`config.mk`:
```
export PLATFORM = ihp-sg13g2
export DESIGN_NAME = memory_arbiter
export DESIGN_NICKNAME = d
export VERILOG_FILES = /design/src/rtl/cpu_types_pkg.sv /design/src/rtl/grant_watchdog.sv /design/src/rtl/memory_arbiter.sv
export SDC_FILE = /design/constraint.sdc
export NUM_CORES = 1
export LEC_CHECK = 0
export BUFFER_PORTS_ARGS = -buffer_cell sg13g2_buf_2
export CORE_MARGIN = 20
export CORE_UTILIZATION = 37
export CTS_BUF_LIST = sg13g2_buf_8
export CTS_CLUSTER_DIAMETER = 30
export DETAILED_ROUTE_END_ITERATION = 16
export PLACE_DENSITY = 0.95
export SLEW_MARGIN = 15
export SYNTH_ARGS = -nofsm -noshare
export SYNTH_HDL_FRONTEND = slang
export SYNTH_HIERARCHICAL = 1
export SYNTH_SLANG_ARGS = --single-unit
export TNS_END_PERCENT = 100
```
`constraint.sdc`:
```
create_clock -name CLK -period 1.8 [get_ports CLK]
set_input_delay 0.09 -clock CLK [delete_from_list [all_inputs] [get_ports CLK]]
set_output_delay 0.09 -clock CLK [all_outputs]
set_load 0.02 [all_outputs]
```
`src/rtl/cpu_types_pkg.sv`:
```
// Shared CPU types: data word, RAM handshake state and arbiter FSM state.
package cpu_types_pkg;

  typedef logic [31:0] word_t;

  typedef enum logic [1:0] {
    FREE   = 2'b00,
    BUSY   = 2'b01,
    ACCESS = 2'b10,
    ERROR  = 2'b11
  } ramstate_t;

  typedef enum logic [1:0] {
    IDLE   = 2'b00,
    IGRANT = 2'b01,
    DGRANT = 2'b10
  } arb_state_t;

endpackage

```
`src/rtl/grant_watchdog.sv`:
```
// Grant-duration watchdog: counts stalled grant cycles and flags when the
// current cycle is the last one the arbiter is allowed to wait for ACCESS.
module grant_watchdog #(
  parameter int TIMEOUT = 255
) (
  input  logic clk,
  input  logic rst,
  input  logic clr,
  input  logic en,
  output logic expired
);

  localparam int W = (TIMEOUT > 1) ? $clog2(TIMEOUT) : 1;
  localparam logic [W-1:0] LAST = W'(TIMEOUT - 1);

  logic [W-1:0] count_q, count_d;

  // Clear while no grant is active, advance on each stalled grant cycle.
  always_comb begin
    count_d = count_q;
    if (clr) begin
      count_d = '0;
    end else if (en && (count_q != LAST)) begin
      count_d = count_q + 1'b1;
    end
  end

  // Counter register.
  always_ff @(posedge clk or posedge rst) begin
    if (rst) begin
      count_q <= '0;
    end else begin
      count_q <= count_d;
    end
  end

  assign expired = (count_q == LAST);

endmodule

```
`src/rtl/memory_arbiter.sv`:
```
// Arbitrates the single-ported RAM between instruction fetch and data access.
// Data wins by default; a streak counter forces a fetch after MAX_DSTREAK data
// completions while a fetch waits, and a watchdog aborts grants that hang.
module memory_arbiter
  import cpu_types_pkg::*;
#(
  parameter int MAX_DSTREAK = 4,
  parameter int TIMEOUT     = 255
) (
  input  logic      CLK,
  input  logic      RST,
  input  logic      halt,
  input  logic      iREN,
  input  word_t     iaddr,
  output word_t     iload,
  output logic      iwait,
  input  logic      dREN,
  input  logic      dWEN,
  input  word_t     daddr,
  input  word_t     dstore,
  output word_t     dload,
  output logic      dwait,
  output logic      ramREN,
  output logic      ramWEN,
  output word_t     ramaddr,
  output word_t     ramstore,
  input  word_t     ramload,
  input  ramstate_t ramstate,
  output logic      mem_err
);

  localparam int SW = (MAX_DSTREAK > 0) ? $clog2(MAX_DSTREAK + 1) : 1;
  localparam logic [SW-1:0] STREAK_MAX = SW'(MAX_DSTREAK);

  arb_state_t   state_q, state_d;
  logic [SW-1:0] streak_q, streak_d;
  logic         halted_q, halted_d;

  logic wdog_clr, wdog_en, wdog_expired;
  logic dreq, force_fetch, granted, ram_done;

  assign dreq        = dREN | dWEN;
  assign force_fetch = iREN && !halted_q && (streak_q == STREAK_MAX);
  assign granted     = (state_q != IDLE);
  assign ram_done    = (ramstate == ACCESS) || (ramstate == ERROR);
  assign wdog_clr    = !granted;
  assign wdog_en     = granted && !ram_done;

  assign iload = ramload;
  assign dload = ramload;

  grant_watchdog #(
    .TIMEOUT (TIMEOUT)
  ) u_wdog (
    .clk     (CLK),
    .rst     (RST),
    .clr     (wdog_clr),
    .en      (wdog_en),
    .expired (wdog_expired)
  );

  // Next-state, streak/halt bookkeeping and the RAM/requester drives for the current state.
  always_comb begin
    state_d  = state_q;
    streak_d = streak_q;
    halted_d = halted_q | halt;
    ramREN   = 1'b0;
    ramWEN   = 1'b0;
    ramaddr  = '0;
    ramstore = '0;
    iwait    = 1'b1;
    dwait    = 1'b1;
    mem_err  = 1'b0;

    unique case (state_q)
      IDLE: begin
        if (dreq && !force_fetch) begin
          state_d = DGRANT;
        end else if (iREN && !halted_q) begin
          state_d = IGRANT;
        end
      end

      DGRANT: begin
        ramaddr  = daddr;
        ramstore = dstore;
        ramWEN   = dWEN;
        ramREN   = dREN & ~dWEN;
        if (ramstate == ACCESS) begin
          dwait   = 1'b0;
          state_d = IDLE;
          if (iREN && (streak_q != STREAK_MAX)) begin
            streak_d = streak_q + 1'b1;
          end
        end else if (ramstate == ERROR) begin
          mem_err = 1'b1;
          state_d = IDLE;
        end else if (!dreq) begin
          state_d = IDLE;
        end else if (wdog_expired) begin
          mem_err = 1'b1;
          state_d = IDLE;
        end
      end

      IGRANT: begin
        ramaddr = iaddr;
        ramREN  = 1'b1;
        if (ramstate == ACCESS) begin
          iwait    = 1'b0;
          state_d  = IDLE;
          streak_d = '0;
        end else if (ramstate == ERROR) begin
          mem_err = 1'b1;
          state_d = IDLE;
        end else if (!iREN) begin
          state_d = IDLE;
        end else if (wdog_expired) begin
          mem_err = 1'b1;
          state_d = IDLE;
        end
      end

      default: begin
        state_d = IDLE;
      end
    endcase

    if (!iREN) begin
      streak_d = '0;
    end
  end

  // Arbiter state, data streak and sticky halt registers.
  always_ff @(posedge CLK or posedge RST) begin
    if (RST) begin
      state_q  <= IDLE;
      streak_q <= '0;
      halted_q <= 1'b0;
    end else begin
      state_q  <= state_d;
      streak_q <= streak_d;
      halted_q <= halted_d;
    end
  end

endmodule
```
After elaboration in Yosys (flattened, before gate mapping)
Index checks and enable logic that the tools add are counted.

word-level totals
  register bits = 14
  input bits = 136
  output and inout bits = 133
  logic and storage cells = 69

operators by class
  $add $sub $neg = 2
  equality and inequality tests = 14
  multiplexer cells = 32
  bitwise gates (word level) = 4
  reductions and logical operators = 13

operators by type and width
  kind                                            count
  one-hot mux 32 bit (2 select lines)             1
  2-to-1 mux 32 bit                               1
  2-to-1 mux 2 bit                                9
  2-to-1 mux 8 bit                                2
  != test 3 bit (second input constant)           5
  2-to-1 mux 3 bit                                4
  2-to-1 mux 1 bit                                11
  adder 8 x 1 -> 8 bit (second input constant)    1
  == test 8 bit (second input constant)           1
  != test 8 bit (second input constant)           1
  == test 2 bit (second input constant)           3
  logical AND 1 bit                               6
  one-hot mux 2 bit (3 select lines)              1
  one-hot mux 3 bit (2 select lines)              1
  one-hot mux 1 bit (2 select lines)              2
  AND reduction 4 bit                             1
  adder 3 x 1 -> 3 bit (second input constant)    1
  == test 3 bit (second input constant)           1
  logical NOT 1 bit                               3
  != test 3 x 1 -> 1 bit (second input constant)  1
  == test 2 x 1 -> 1 bit (second input constant)  1
  logical NOT 2 bit                               1
  != test 2 x 1 -> 1 bit (second input constant)  1
  OR 1 bit                                        2
  other kinds (4)                                 4

Logic depth before layout (Yosys ltp)
Gate-level depths: netlist (run 1).

  depth after elaboration = 7
  depth in mapped cells = 7
  mapped depth without buffers = 5

Hierarchy
Netlist (run 1), hierarchy kept.

by module, submodules not included
  module          instances  cells each  area each (sq um)  sequential area each (sq um)
  memory_arbiter  1          228         2,288.5            293.9
  grant_watchdog  1          41          714.9              391.9

Least setup slack after synthesis (run 1)
Ideal clock, no wire load.

  path type = flip-flop to flip-flop
  start = reg state_q[0]
  end = reg u_wdog.count_q[7]
  library setup time = 0.127 ns
  arrival time = 1.020 ns
  required time = 1.673 ns
  setup slack = 0.653 ns
  cell stages (with the launch flop) = 8
  path buffers = 2
  clock period less this slack = 1.147 ns
  path through = dfrbpq_1 > buf_2 > nor2_1 > nor2_1 > nand4_1 > buf_4 > or3_1 > a21oi_1

on the way
  cells in the longest elaborated chain, start to end = 4
  elaborated cells between the ends (all ways) = 5
  those cells by class = eq/ne (1); mux (1); reduce/logical (3)

RTL lines
  element                                  line                   source
  from (decl)                              memory_arbiter.sv:35   arb_state_t state_q, state_d;
  from (signal assigned)                   memory_arbiter.sv:141  state_q <= state_d;
  nonzero test 2 bit                       memory_arbiter.sv:44   assign granted = (state_q != IDLE);
  logical AND 1 bit                        memory_arbiter.sv:47   assign wdog_en = granted && !ram_done;
  net wdog_en                              memory_arbiter.sv:39   logic wdog_clr, wdog_en, wdog_expired;
  logical AND 1 bit                        grant_watchdog.sv:23   end else if (en && (count_q != LAST)) begin
  != test 2 x 1 -> 1 bit (no source line)  --
  to (signal assigned)                     grant_watchdog.sv:33   count_q <= count_d;
  to (decl)                                grant_watchdog.sv:16   logic [W-1:0] count_q, count_d;

The timed path passes the listed nets, and every way through them passes these cells.
A chain may end at the register's enable or synchronous reset.

Final worst setup path (run 1)
  start = reg state_q[0]
  end = out ramaddr[9]

on the way
  cells in the longest elaborated chain, start to end = 2
  elaborated cells between the ends (all ways) = 3
  those cells by class = eq/ne (2); mux (1)

RTL lines
  element                                                         line                  source
  == test 2 x 1 -> 1 bit / == test 2 bit (equally long branches)  memory_arbiter.sv:75  unique case (state_q)
  one-hot mux 32 bit (2 select lines) *                           memory_arbiter.sv:75
  to (decl)                                                       memory_arbiter.sv:25  output word_t ramaddr,

Every way passes the cells marked *; elsewhere a longest branch is shown, timed or not.

==> reports/summary.txt, run 1 <==
Leakage = 265.7 nW
Clock Sinks = 14
Most frequent cell after synthesis = buf_1
Setup bufs post-CTS = 0
Final setup fails = 0
DP Cell Count = 381
Status = finished, final reports clean
CP Launch Type = flip-flop
Initial Util = 38.50%
DR iter-0 viols = 141
Post-Layout Cell Count = 384
DRC viols = 0
Max-cap violations = 0
Synthesized flop and latch total = 14
Antenna cell count = 0
Die width = 130.1 µm
P per Cell Area = 246.5 nW/µm²
H-tree depth = 1
Core Util, Final = 51.45%
TNS Setup = 0 ns
Largest net degree at the start of global routing = 9
Cts bufs inserted = 3
Well tap count = 0
FF-to-FF path depth = 6
Final Cycle Share = 71.19%
Buffers on Ports = 172
CP peak stage delay = 0.24 ns
Avg WL per Cell = 27.80 µm
Num rows = 23
Core box area = 7804 µm²
Cell variety after synth = 27
Syn_area_per_cell = 11.17 µm²
Setup WS post-layout = 0.5185 ns
Critical path depth = 6
Final nets = 522
I/O pin count = 269
Yosys warnings = 4
Root buf cell = buf_8
Cells after synthesis = 269
Hold slack = 0.1284 ns
Commonest cells in the netlist = buf_1 (64), inv_1 (38), and2_1 (34), a22oi_1 (33), dfrbpq_1 (14)
Main synth FF type = dfrbpq_1
RSZ-0062 raised after global routing = false
Crit. End Element = output port
R2R Path Start = state_q[0]
CP most frequent cell = buf_1
Worst Skew = 0.0007886 ns
Yosys top cell area share = 22.84%
Layout fillers = 467
Share of cells above drive strength 1 = 46.35%
Longest Clk Path Bufs = 2
CP Data Arrival Time = 1.19 ns
Vias per cell = 5.435
Vias = 2087
Least-Margin Pin Slew = 0.2701 ns
Final slew viol count = 0
Dpl ws = 0.5426 ns
# resized after CTS = 0
CP Capture Point = ramaddr[9]
Synth Cell Area = 3005 µm²
Gr usage total = 8.255%
Placer congestion estimate = 0.6559
HPWL after detailed placement = 9564 µm
Final wirelength = 10680 µm
Worst Path Buf+Inv = 4
CP top delay family = buffers and inverters
Die area = 16930 µm²
Vias in the first global route = 1970
Critical path data required time = 1.71 ns
Sequential area share after synthesis = 22.84%
Initial antenna violation count = 0
Area grow syn2layout = 33.64%
Drt pass-1 iters = 4
VDD IR max = 0.002492 V
Largest area contributor in the netlist = dfrbpq_1
Worst-path cell chain = nor2b_2 -> buf_1 -> buf_1 -> a22oi_1 -> inv_1 -> buf_2
Min-Delay Path Class = in2reg
Pins over their fanout limit = 0
Setup CP Type = reg2out
FMAX = 780.3 MHz
Clock transition at the registers of the reported paths = 0.03 ns
Die height = 130.1 µm
Global-route wire length before repair = 15520 µm
Worst-Skew Late Latency = 0.13 ns
Period minus WS final = 1.281 ns
Reg2reg setup slack = 0.53 ns
Ranking of synthesized cells by area = dfrbpq_1 (23%), buf_1 (15%), a22oi_1 (12%)
Min-delay src = halt
Headroom to the max-slew limit = 89.23%
Remaining antenna violation count = 0
Final hold vios = 0
CP max stage cell = dfrbpq_1
Crit path max fanout = 8
Crit path from = state_q[0]
Grt ovf = 0
Syn_nets = 405
Post-CTS Hold Fix Bufs = 0
TritonCTS clock tree = built
FF-to-FF End = u_wdog/count_q[5]
[power breakdown]
group          switching [mW]  total [mW]  internal [mW]
clock network          0.0726       0.196          0.123
logic                   0.190       0.358          0.168
registers             0.00660       0.435          0.429
total                   0.270       0.990          0.720
[stage by stage]
stage | cell area [µm²] | power, mW
final | 4015 | 0.9897
after global routing | 4015 | 1.031
after CTS | 4015 | 0.9943
after detailed placement | 3945 | 0.7977
after global placement | 3945 | 0.7888
after floorplan | 3005 | 0.7116
[layer usage]
layer | share of wire, % | wire length [µm] | global-route usage, % | vias to the layer above
Metal1 | - | - | - | 1056
Metal2 | 50 | 5301 | 20.16 | 944
Metal3 | 46 | 4927 | 13.33 | 87
Metal4 | 4.2 | 448 | 0.4707 | 0
Metal5 | 0 | 0 | 0 | -
[cells by family (layout without fill, tap and decap cells)]
group,after synthesis,count (layout),synth area share (%)
compound gates,52,52,17.90
flops,14,14,22.84
xor+xnor,3,3,1.450
buf+inv,116,231,31.90
simple gates,84,84,25.92
[worst min path at each step]
stage,to,cells past startpoint
final,halted_q,2
after global routing,halted_q,2
after CTS,halted_q,2
after detailed placement,dload[11],0
after global placement,dload[11],0
after floorplan,streak_q[0],2
[flip-flops by register name (all words and copies together) (netlist names)]
name and flops:
state_q 2, u_wdog/count_q 8, streak_q 3, halted_q 1
[area by class of cell]
type / count / area (µm²) / share of cell area (%)
clock buffers: 3 / 70.76 / 1.762
inverters: 38 / 206.8 / 5.151
multi-input cells: 139 / 1361 / 33.89
flip-flops and latches: 14 / 685.8 / 17.08
repair buffers: 190 / 1691 / 42.11
[cells in the final DEF, fill, tap and decap left out]
master	n
inv_1	38
dfrbpq_1	14
nor4_1	4
buf_1	18
nor2b_2	1
nor3_1	3
nand4_1	4
a21o_1	2
or2_1	2
nand3_1	6
or3_1	4
xnor2_1	1
xor2_1	2
o21ai_1	8
buf_8	3
nor3_2	1
nor2b_1	4
nor2_1	9
nand2b_1	6
buf_2	172
nor2_2	1
and2_1	34
a21oi_1	9
a22oi_1	33
nand2_1	5
[worst register-to-register path, delay by kind of cell (launching register included)]
kind / cells / stage delay [ns]
buffers and inverters: 1 / 0.17
AOI/OAI and AO/OA: 1 / 0.08
DFF: 1 / 0.26
and+or+nand+nor: 4 / 0.64
Note: power is estimated with default switching activity, not from simulation.
==> run 2, diff against run 1 <==
Settings changed: ABC_AREA set to 1, CORE_UTILIZATION 37 to 31, PLACE_DENSITY 0.95 to 0.9.
Clock period 1.8 ns to 1.05 ns, I/O delays scaled along.
==> reports/summary.txt, run 2 <==
Status = finished, final reports clean
Final wirelength = 12210 µm
Die height = 140.3 µm
Cell variety after synth = 18
Drt pass-1 iters = 4
Period minus WS final = 1.001 ns
Remaining antenna violation count = 0
Synthesized flop and latch total = 14
Top reg by flops = u_wdog/count_q
Final hold vios = 0
Worst Hold Path EP = halted_q
TritonCTS clock tree = built
Syn_area_per_cell = 9.423 µm²
DP Area = 4324 µm²
Die area = 19690 µm²
Well tap count = 0
Min-Delay Path Class = in2reg
Switching power = 1.711 mW
Clock Sinks = 14
Vias = 2380
Metal3 Resource Use GR = 12.44%
Dpl ws = 0.09187 ns
Most frequent cell after synthesis = buf_1
Die width = 140.3 µm
Seq pwr share = 24.4%
Largest area contributor in the netlist = dfrbpq_1
Leakage = 338.2 nW
Pins over their fanout limit = 0
Sequential cell area = 693.1 µm²
CP Launch Type = flip-flop
Worst-path cell chain = inv_2 -> nand2_2 -> buf_1 -> nor2_1 -> nor3_1 -> nor3_2 -> buf_2
Clock share of power = 8.9%
Max-cap violations = 0
Area grow syn2layout = 44.50%
Synth Cell Area = 3119 µm²
Cells after synthesis = 331
RSZ-0062 raised after global routing = true
Cts bufs inserted = 3
Crit path max fanout = 5
Worst Skew = 0.001115 ns
Commonest non-fill, non-tap cell in the layout = buf_2
Root buf cell = buf_8
HPWL after detailed placement = 10900 µm
Buffers on Ports = 172
Sequential area share after synthesis = 21.99%
Reg2reg setup slack = 0.12 ns
CP max stage cell = dfrbpq_2
DRC viols = 0
Clock transition at the registers of the reported paths = 0.03 ns
VDD IR max = 0.007167 V
Power Internal = 2.072 mW
Metal2 Use GR = 20.51%
Final nets = 597
Num rows = 25
Post-Layout Cell Count = 459
CP peak stage delay = 0.20 ns
Headroom to the max-slew limit = 90.09%
Core box area = 9435 µm²
Hold depth = 2
Main synth FF type = dfrbpq_1
Layout fillers = 592
Gr usage total = 8.120%
Yosys warnings = 4
FF-to-FF End = u_wdog/count_q[2]
Setup CP Type = reg2out
FF-to-FF path depth = 9
Most frequent cells in the layout = buf_2 (177), nand2_1 (61), inv_1 (50)
Commonest cells in the netlist = buf_1 (72), nand2_1 (64), inv_1 (50), o21ai_1 (37), nor2b_1 (35)
Share of cells above drive strength 1 = 44.44%
Max reg flops = 8
Busiest grt layer = Metal2
Sw Ratio = 45.22%
Initial Util = 33.06%
Vias in the first global route = 2408
Core Util, Final = 47.77%
Crit. End Element = output port
Vias per cell = 5.185
Least-Margin Pin Slew = 0.2484 ns
Longest Clk Path Bufs = 2
Hold slack = 0.08659 ns
I/O pin count = 269
Yosys top cell area share = 21.99%
Global-route wire length before repair = 17520 µm
Combinational share of power = 66.7%
Grt ovf = 0
DP Cell Count = 454
Fin area = 4507 µm²
Worst-Skew Late Latency = 0.13 ns
Antenna cell count = 0
Placer congestion estimate = 0.6167
Syn_nets = 467
Final Cycle Share = 95.30%
Post-CTS Hold Fix Bufs = 0
DR iter-0 viols = 131
Critical path data required time = 1.00 ns
Final setup fails = 0
Metal4 Track Usage GR = 0.4041%
H-tree depth = 1
Min-delay src = halt
CP Data Arrival Time = 0.95 ns
Ranking of synthesized cells by area = dfrbpq_1 (22%), buf_1 (17%), nand2_1 (15%)
Regs by FF count = u_wdog/count_q x8, streak_q x3, state_q x2
Multi-input logic area = 1617 µm²
FMAX = 999.4 MHz
Initial antenna violation count = 0
Largest net degree at the start of global routing = 9
P per Cell Area = 839.6 nW/µm²
Final slew viol count = 0
Setup WS post-layout = 0.04939 ns
Avg WL per Cell = 26.59 µm
R2R Path Start = u_wdog/count_q[2]
[run 2: worst max-delay path by stage]
stage                                 start                 to  slack (ns)  cells past startpoint
after floorplan                  state_q[1]  u_wdog/count_q[7]        0.09                      6
after global placement           state_q[0]         ramaddr[2]        0.14                      6
after detailed placement  u_wdog/count_q[2]  u_wdog/count_q[2]        0.09                      9
after CTS                        state_q[0]       ramstore[25]        0.01                      7
after global routing             state_q[0]            mem_err      -0.008                      7
final                            state_q[0]            mem_err        0.05                      7
[run 2: layout make-up]
class / count / share of cell area [%]
repair buffers: 199 / 40.58
multi-input cells: 190 / 35.87
flip-flops and latches: 14 / 15.38
inverters: 53 / 6.602
clock buffers: 3 / 1.570
[run 2: routing by layer]
layer,wire length (µm),vias up
Metal1,-,1209
Metal3,5285,59
Metal2,6555,1108
Metal5,57,-
Metal4,309,4
[run 2: kinds of logic (layout without fill, tap and decap cells)]
group,Yosys count,count (layout),share of synthesized area [%]
buf+inv,127,255,26.88
simple gates,145,145,38.05
compound gates,45,45,13.09
flops,14,14,21.99
[run 2: critical path: cells and delay by family, from the launching register on]
family	cells	cell delay [ns]
buffers and inverters	3	0.28
DFF	1	0.20
and+or+nand+nor	4	0.33
[run 2: power groups by stage]
stage                     clock network, mW  registers (mW)  logic [mW]
after floorplan                           0           0.911        1.42
after global placement                    0           0.913        2.30
after detailed placement                  0           0.921        2.35
after CTS                             0.339           0.915        2.42
after global routing                  0.357           0.931        2.71
final                                 0.337           0.922        2.52
[run 2: through the flow]
stage / TNS [ns] / power [mW]
2_1_floorplan: 0 / 2.335
3_3_place_gp: 0 / 3.212
3_5_place_dp: 0 / 3.272
4_1_cts: 0 / 3.672
5_1_grt: -0.05198 / 4.002
6_report: 0 / 3.784
[run 2: timing repair]
item,in CTS,in global routing
endpoints found under the setup margin,17,58
resized for setup,8,14
setup buffers,0,2
pin swaps,0,4
